[config.mk]
export PLATFORM = ihp-sg13g2
export DESIGN_NAME = bounded_count_sched_flat
export DESIGN_NICKNAME = d
export VERILOG_FILES = /design/src/rtl/bounded_count_sched_if.sv /design/src/rtl/bounded_count_sched.sv /design/src/flat_wrapper.sv
export SDC_FILE = /design/constraint.sdc
export NUM_CORES = 1
export LEC_CHECK = 0
export BUFFER_PORTS_ARGS = -buffer_cell sg13g2_buf_2
export CAP_MARGIN = 20
export CORE_ASPECT_RATIO = 1.1
export CORE_UTILIZATION = 30
export CTS_CLUSTER_SIZE = 4
export DETAILED_ROUTE_END_ITERATION = 8
export GPL_TIMING_DRIVEN = 0
export PLACE_DENSITY = 0.54
export RECOVER_POWER = 25
export SLEW_MARGIN = 0
export SYNTH_ARGS = -nofsm -noshare
export SYNTH_HDL_FRONTEND = slang
export SYNTH_SLANG_ARGS = --single-unit
[constraint.sdc]
create_clock -name clk -period 1.43 [get_ports clk]
set_clock_uncertainty 0.05 [all_clocks]
set_input_delay 0.2145 -clock clk [delete_from_list [all_inputs] [get_ports clk]]
set_output_delay 0.2145 -clock clk [all_outputs]
set_load 0.005 [all_outputs]
[src/rtl/bounded_count_sched_if.sv]
// Handshake bundle between the requesting agents and the shared counter scheduler.
// Requesters drive req/limit_in/step; the scheduler drives grant and the counter view.
interface bounded_count_sched_if #(
    parameter int NREQ  = 2,
    parameter int WIDTH = 31
);
    logic [NREQ-1:0]       req;
    logic [NREQ*WIDTH-1:0] limit_in;
    logic                  step;
    logic [NREQ-1:0]       grant;
    logic                  busy;
    logic [WIDTH-1:0]      count;
    logic [WIDTH-1:0]      active_limit;
    logic                  done;
    logic                  abort;

    modport master (
        output req, limit_in, step,
        input  grant, busy, count, active_limit, done, abort
    );

    modport slave (
        input  req, limit_in, step,
        output grant, busy, count, active_limit, done, abort
    );
endinterface

[src/rtl/bounded_count_sched.sv]
// Round-robin owner selection in front of one bounded up-counter.
// The owner's limit is clamped to CEIL; done on completion, abort on req drop.
module bounded_count_sched #(
    parameter int WIDTH = 31,
    parameter int NREQ  = 2,
    parameter int CEIL  = 500
) (
    input  logic                  clk,
    input  logic                  rst,
    bounded_count_sched_if.slave  bus
);
    localparam int PW = (NREQ > 1) ? $clog2(NREQ) : 1;
    localparam logic [WIDTH-1:0] CEIL_W = WIDTH'(CEIL);
    localparam logic [PW-1:0]    LAST   = PW'(NREQ - 1);

    typedef enum logic [1:0] {
        IDLE,
        LOAD,
        RUN,
        DONE
    } state_t;

    state_t           state_q, state_d;
    logic [PW-1:0]    owner_q, owner_d;
    logic [PW-1:0]    rr_ptr_q, rr_ptr_d;
    logic [NREQ-1:0]  grant_q, grant_d;
    logic [WIDTH-1:0] count_q, count_d;
    logic [WIDTH-1:0] limit_q, limit_d;
    logic             done_q, done_d;
    logic             abort_q, abort_d;

    logic             any_req;
    logic [PW-1:0]    win;
    logic [PW:0]      idx;
    logic [WIDTH-1:0] win_lim;
    logic [WIDTH-1:0] win_lim_c;
    logic [WIDTH:0]   count_inc;
    logic [PW-1:0]    owner_nxt;

    // First pending requester at or after rr_ptr, wrapping past NREQ-1.
    always_comb begin
        any_req = 1'b0;
        win     = rr_ptr_q;
        idx     = '0;
        for (int i = 0; i < NREQ; i++) begin
            idx = {1'b0, rr_ptr_q} + (PW+1)'(i);
            if (idx >= (PW+1)'(NREQ)) begin
                idx = idx - (PW+1)'(NREQ);
            end
            if (!any_req && bus.req[idx[PW-1:0]]) begin
                any_req = 1'b1;
                win     = idx[PW-1:0];
            end
        end
    end

    assign win_lim   = bus.limit_in[win*WIDTH +: WIDTH];
    assign win_lim_c = (win_lim > CEIL_W) ? CEIL_W : win_lim;
    assign count_inc = {1'b0, count_q} + (WIDTH+1)'(1);
    assign owner_nxt = (owner_q == LAST) ? '0 : owner_q + PW'(1);

    // Next-state and next-output computation for the scheduler FSM.
    always_comb begin
        state_d  = state_q;
        owner_d  = owner_q;
        rr_ptr_d = rr_ptr_q;
        grant_d  = grant_q;
        count_d  = count_q;
        limit_d  = limit_q;
        done_d   = 1'b0;
        abort_d  = 1'b0;
        unique case (state_q)
            IDLE: begin
                if (any_req) begin
                    owner_d = win;
                    limit_d = win_lim_c;
                    state_d = LOAD;
                end
            end
            LOAD: begin
                count_d = '0;
                grant_d = NREQ'(1) << owner_q;
                if (limit_q == '0) begin
                    state_d = DONE;
                    done_d  = 1'b1;
                end else begin
                    state_d = RUN;
                end
            end
            RUN: begin
                if (!bus.req[owner_q]) begin
                    state_d  = IDLE;
                    abort_d  = 1'b1;
                    grant_d  = '0;
                    rr_ptr_d = owner_nxt;
                end else if (count_q == limit_q) begin
                    state_d = DONE;
                    done_d  = 1'b1;
                end else if (bus.step) begin
                    // Carry can never set while limit <= CEIL; hold instead of wrapping.
                    count_d = count_inc[WIDTH] ? count_q : count_inc[WIDTH-1:0];
                end
            end
            DONE: begin
                grant_d  = '0;
                rr_ptr_d = owner_nxt;
                state_d  = IDLE;
            end
            default: begin
                state_d = IDLE;
            end
        endcase
    end

    // Scheduler state and registered outputs.
    always_ff @(posedge clk or negedge rst) begin
        if (!rst) begin
            state_q  <= IDLE;
            owner_q  <= '0;
            rr_ptr_q <= '0;
            grant_q  <= '0;
            count_q  <= '0;
            limit_q  <= '0;
            done_q   <= 1'b0;
            abort_q  <= 1'b0;
        end else begin
            state_q  <= state_d;
            owner_q  <= owner_d;
            rr_ptr_q <= rr_ptr_d;
            grant_q  <= grant_d;
            count_q  <= count_d;
            limit_q  <= limit_d;
            done_q   <= done_d;
            abort_q  <= abort_d;
        end
    end

    assign bus.grant        = grant_q;
    assign bus.busy         = (state_q != IDLE);
    assign bus.count        = count_q;
    assign bus.active_limit = limit_q;
    assign bus.done         = done_q;
    assign bus.abort        = abort_q;

    // During LOAD the previous owner's count is still held against the new limit.
    a_count_bound: assert property (@(posedge clk) disable iff (!rst)
        (state_q == LOAD) || (count_q <= limit_q));
    a_limit_ceil: assert property (@(posedge clk) disable iff (!rst)
        limit_q <= CEIL_W);
    a_grant_onehot: assert property (@(posedge clk) disable iff (!rst)
        $onehot0(grant_q));
    a_done_abort: assert property (@(posedge clk) disable iff (!rst)
        !(done_q && abort_q));
    a_busy_grant: assert property (@(posedge clk) disable iff (!rst)
        (state_q == LOAD) || (bus.busy == (grant_q != '0)));
endmodule

[src/flat_wrapper.sv]
// flat-port wrapper written by rule: the top's interface ports become plain ports
module bounded_count_sched_flat 
#(
    parameter int WIDTH = 31,
    parameter int NREQ  = 2,
    parameter int CEIL  = 500
)
  (clk, rst, bus_req, bus_limit_in, bus_step, bus_grant, bus_busy, bus_count, bus_active_limit, bus_done, bus_abort);
  bounded_count_sched_if #(.NREQ(NREQ), .WIDTH(WIDTH)) bus_i ();
  input  logic clk;
  input  logic rst;
  input wire logic [$bits(bus_i.req)-1:0] bus_req;
  input wire logic [$bits(bus_i.limit_in)-1:0] bus_limit_in;
  input wire logic [$bits(bus_i.step)-1:0] bus_step;
  output wire logic [$bits(bus_i.grant)-1:0] bus_grant;
  output wire logic [$bits(bus_i.busy)-1:0] bus_busy;
  output wire logic [$bits(bus_i.count)-1:0] bus_count;
  output wire logic [$bits(bus_i.active_limit)-1:0] bus_active_limit;
  output wire logic [$bits(bus_i.done)-1:0] bus_done;
  output wire logic [$bits(bus_i.abort)-1:0] bus_abort;
  assign bus_i.req = bus_req;
  assign bus_i.limit_in = bus_limit_in;
  assign bus_i.step = bus_step;
  assign bus_grant = bus_i.grant;
  assign bus_busy = bus_i.busy;
  assign bus_count = bus_i.count;
  assign bus_active_limit = bus_i.active_limit;
  assign bus_done = bus_i.done;
  assign bus_abort = bus_i.abort;
  bounded_count_sched #(.WIDTH(WIDTH), .NREQ(NREQ), .CEIL(CEIL)) u_core (.clk(clk), .rst(rst), .bus(bus_i));
endmodule
Word level (Yosys, flattened, before mapping)
Index checks and enable logic that the tools add are counted.
{"block": "classes", "add_sub_neg": 5, "multipliers": 1, "magnitude_cmp": 6, "eq_ne": 11, "shifts": 2, "n_mux": 34, "reduce_logical": 13}
{"operator": "$mux W31", "count": 5}
{"operator": "$pmux W31 S2", "count": 1}
{"operator": "$shiftx A62 B7 Y31", "count": 1}
{"operator": "$add A31 B1 Y32 const B", "count": 1}
{"operator": "$eq A31 B31 Y1", "count": 1}
{"operator": "$gt A31 B9 Y1 const B", "count": 1}
{"operator": "$logic_not A31 Y1", "count": 1}
{"operator": "$mux W1", "count": 20}
{"operator": "$mux W2", "count": 4}
{"operator": "$ne A2 B2 Y1 const B", "count": 4}
{"operator": "$pmux W2 S4", "count": 1}
{"operator": "$reduce_and A2 Y1", "count": 4}
{"operator": "$lt A1 B2 Y1 const B", "count": 3}
{"operator": "$mul A1 B5 Y6 const B", "count": 1}
{"operator": "$pmux W2 S3", "count": 1}
{"operator": "$reduce_bool A2 Y1", "count": 3}
{"operator": "$reduce_and A5 Y1", "count": 1}
{"operator": "$eq A2 B2 Y1 const B", "count": 2}
{"operator": "$ne A2 B1 Y1 const B", "count": 2}
{"operator": "$pmux W1 S2", "count": 2}
{"operator": "$ne A3 B3 Y1 const B", "count": 1}
{"operator": "$reduce_bool A3 Y1", "count": 1}
{"operator": "$add A1 B1 Y2 const B", "count": 1}
{"operator": "$eq A2 B1 Y1 const B", "count": 1}
{"operator": "8 further kinds", "count": 9}
{"block": "word_totals", "ff_bits": 70, "in_bits": 67}

Depth between registers and ports, before layout
{"block": "depth", "ltp_word": 12, "depth_mapped": 10}

Worst setup path after synthesis
OpenSTA, ideal clock, no wires.
{"block": "synth_path", "path_kind": "register to register", "startpoint": "reg u_core.count_q[3], in the netlist u_core.bus.count[3]", "endpoint": "reg u_core.count_q[8], in the netlist u_core.bus.count[8]", "t_arrival_ps": 1245, "required_ps": 1259, "path_slack_ps": 14, "path_stages_with_launch": 10, "synth_period_minus_slack_ps": 1416, "cell_sequence": "dfrbpq_1 -> nand4_1 -> nor4_2 -> nand4_1 -> buf_4 -> nand3_1 -> buf_8 -> buf_16 -> nor2_2 -> or3_1"}
{"block": "synth_between", "elab_chain_cells": 6}
{"item": "start, declared", "line_no": "bounded_count_sched.sv:27", "source": "logic [WIDTH-1:0] count_q, count_d;"}
{"item": "start signal, assigned", "line_no": "bounded_count_sched.sv:131", "source": "count_q <= count_d;"}
{"item": "$add A31 B1 Y32", "line_no": "bounded_count_sched.sv:59", "source": "assign count_inc = {1'b0, count_q} + (WIDTH+1)'(1);"}
{"item": "$mux W31", "line_no": "bounded_count_sched.sv:101", "source": "count_d = count_inc[WIDTH] ? count_q : count_inc[WIDTH-1:0];"}
{"item": "$mux W31", "line_no": "bounded_count_sched.sv:99", "source": "end else if (bus.step) begin"}
{"item": "$mux W31", "line_no": "bounded_count_sched.sv:96", "source": "end else if (count_q == limit_q) begin"}
{"item": "$mux W31", "line_no": "bounded_count_sched.sv:91", "source": "if (!bus.req[owner_q]) begin"}
{"item": "$pmux W31 S2", "line_no": "bounded_count_sched.sv:72", "source": "unique case (state_q)"}
Parallel ways exist; a longest one is shown, timed or not. The select of a mux whose other input is x is not followed.
A chain may end at the register's enable or synchronous reset.

Worst setup path in the final report
{"block": "layout_path", "startpoint": "reg u_core.count_q[3], in the netlist u_core.bus.count[3]", "endpoint": "reg u_core.count_q[2], in the netlist u_core.bus.count[2]"}
{"block": "layout_between", "elab_chain_cells": 3}
{"item": "$add A31 B1 Y32 / $eq A31 B31 Y1 (equally long branches)", "line_no": "bounded_count_sched.sv:59, bounded_count_sched.sv:96"}
{"item": "$ne A2 B2 Y1 (no line)"}
{"item": "$reduce_and A5 Y1 (no line) (*)"}
Mark *: on every way between the ends. The rest lies on a longest branch, timed or not.

==> metrics.yaml <==
drive_above_1_share_pct: 31.66
yosysTopAreaCell: "dfrbpq_1"
insertedDiodeCount: 0
post_drt_wl_per_cell_microns: 27.92
ff_latch_area_sq_um: 2399
grt_max_degree: 9
die_h_microns: 183.7
synth_top_area_share_pct: 38.99
power_uw: 5265
grt_usage_pct: 7.759
setup_violations: 31
cap_violations: 0
p_leak_uw: 0.7143
fin_util_pct: 45.03
yosysMostFrequentCell: "dfrbpq_1"
clock_path_buffers: 2
power_density_nw_per_um2: 603.6
grt_overflow: 0
path_clk_slew_ns: 0.03
hold_buffers: 0
route.detailed.drc: 0
core_area_sq_um: 19370
dieArea_sq_um: 31260
dp_hpwl_microns: 13750
grt_pass1_wl_microns: 27010
path_class: "reg -> reg"
drv_fanout: 0
cts_tree: "built"
clk-insertion-delay-late_ns: 0.17
nWellTaps: 0
worst_slew_pin_slew_ns: 0.2997
pwr-share-clk_pct: 15.1
finalWirelength_microns: 18350
synth_flop_cell: "dfrbpq_1"
peakVddDrop_mv: 5.683
period_share_pct: 121.7
syn_to_final_growth_pct: 44.65
antenna_found_initial: 0
fp.dieW_microns: 170.2
routabilityCongestion: 0.6250
num_io_pins: 134
status: "complete, but fails checks"
pre_cts_ws_ns: -0.7158
crit_arrival_ns: 1.73
ys_seq_elements: 48
fin_cells: 657
nets: 726
netSwitchingFraction_pct: 29.75
violations: "negative setup slack"
ant_nets: 0
drt-vias-per-instance: 5.723
fill_cells: 1226
pwr-share-seq_pct: 48.4
syn_inst: 414
syn_area_sq_um: 6031
synthTopCellsByArea: "dfrbpq_1 (39%), nand3_1 (5.0%), a21oi_1 (4.8%), mux2_1 (4.8%), o21ai_1 (4.4%)"
holdCritPathClass: "in -> reg"
cp-start-kind: "flip-flop"
cts_sinks: 48
slew_violations: 0
cp-end-kind: "flip-flop"
period_minus_slack_ns: 1.740
drt_pre_antenna_iters: 4
avgSynthCellArea_sq_um: 14.57
synth-seq-area-share_pct: 38.99
rows: 38
yosys-top-cells-count: "dfrbpq_1 (48), nand3_1 (33), a21oi_1 (32), buf_1 (32), nand2_1 (32)"
cts_root_buffer: "buf_8"
crit_fanout: 8
dp.cells: 576
io_buffers: 111
yosys.cell_types.count: 35
fin_ws_ns: -0.3101
rsz0062_at_grt: "true"
fmax_mhz: 574.7
vias: 3760
slew_headroom_pct: 88.05
hold_ws_ns: 0.2365
first_iter_violations: 173
hold_viol_final: 0
start_util_pct: 31.13
grt_pass1_vias: 3799
pwr-share-comb_pct: 36.5
net-switching-power_uw: 1566
p_int_uw: 3698
multi_input_area_sq_um: 3192
htreeDepth: 3
worstPathRequired_ns: 1.42
cts_made_buffers: 9
ys_warn_count: 1
routing by layer:
layer   part of all wire [%]  wire length (microns)  global-route usage, %
Metal3                    49                   8986                  13.56
Metal5                  0.11                     21                      0
Metal2                    46                   8411                  17.46
Metal4                   5.0                    926                 0.3745
flip-flops by register name, indices dropped and copies added (netlist names):
register / count
u_core.state_q: 2
u_core.rr_ptr_q: 1
u_core.owner_q: 1
u_core.bus.abort: 1
u_core.bus.done: 1
u_core.bus.active_limit: 9
u_core.bus.count: 31
u_core.bus.grant: 2
worst max-delay path, stage by stage (launching register included):
cell	delay [ns]
dfrbpq_2	0.20
nand4_1	0.16
buf_1	0.12
nor4_2	0.22
nand4_1	0.16
buf_4	0.12
buf_8	0.08
nand3_1	0.06
buf_8	0.10
buf_16	0.08
buf_16	0.07
a22oi_1	0.06
o21ai_1	0.12
final timing paths:
check	cells after the start	slack, ns	end	start
hold reg to reg	2	0.25	u_core.bus.grant[1]$_DFFE_PN0P_	u_core.bus.grant[1]$_DFFE_PN0P_
max in group asynchronous	3	0.58	u_core.bus.count[28]$_DFFE_PN0P_	rst
hold / removal	3	0.24	u_core.bus.active_limit[4]$_DFFE_PN0P_	bus_limit_in[4]
setup reg to reg	12	-0.31	u_core.bus.count[2]$_DFFE_PN0P_	u_core.bus.count[3]$_DFFE_PN0P_
setup / recovery	12	-0.31	u_core.bus.count[2]$_DFFE_PN0P_	u_core.bus.count[3]$_DFFE_PN0P_
min in group asynchronous	2	0.37	u_core.bus.count[26]$_DFFE_PN0P_	rst
cells by family (layout without fill, tap and decap cells):
kind of cell | Yosys count | after routing | share of synthesized area (%)
multiplexers | 16 | 16 | 4.814
AO/OA/AOI/OAI | 83 | 83 | 13.41
XOR/XNOR | 9 | 9 | 2.166
AND/OR/NAND/NOR | 192 | 192 | 30.15
other | 1 | 22 | 0.1203
flip-flops | 48 | 48 | 38.99
buffers and inverters | 65 | 287 | 10.35
per-stage QoR:
step / cell area, sq um / setup TNS, ns
detailed placement: 7408 / -17.58
global placement: 7190 / -9.202
global route: 8724 / -9.984
floorplan: 6183 / 0
CTS: 8335 / -4.575
finish: 8724 / -7.556
timing repair:
action                     in CTS  in global routing
resized for setup              77                 26
pin swaps                      31                 22
setup buffers                  43                 38
setup endpoints to repair      31                 40
cell usage in the layout, fill, tap and decap left out, types with 2 or more instances in the layout:
master    netlist  routed
nand2_1        32      32
nor2_2          1       2
nor4_2          1       6
buf_16          2      10
nand4_1        22      22
mux2_1         16      16
buf_1          32     114
o21ai_1        29      29
a22oi_1        14      14
tielo           1      22
buf_8           5      18
or2_1           4       4
xnor2_1         9       9
nor2b_1         8       7
and2_2          0       2
and3_1          3       3
inv_1          19      19
a21o_1          7       7
nor3_1          4       3
a21oi_1        32      19
dfrbpq_1       48      22
nor3_2          1       2
nor2_1         17      16
nand3_1        33      33
buf_4           3       4
buf_2           4     122
or3_1           6       6
dfrbpq_2        0      26
a21oi_2         0      13
nand3b_1        5       5
and2_1         21      19
nand2b_1       11      11
nor4_1         18      13
and4_1          2       2
area by class of cell:
class / instances / area share [%]
timing repair buffer: 215 / 24.11
multi-input combinational: 300 / 36.58
tie: 22 / 1.830
sequential: 48 / 27.50
clock buffer: 9 / 2.433
buffer: 44 / 6.364
inverter: 19 / 1.186
power by group through the flow:
stage	combinational [uW]	clock, uW	sequential (uW)
2_1_floorplan	881	0	2470
3_3_place_gp	1450	0	2540
3_5_place_dp	1570	0	2520
4_1_cts	1840	818	2540
5_1_grt	2130	856	2590
6_report	1920	795	2550
No activity file was read; power rests on OpenSTA's default activity.
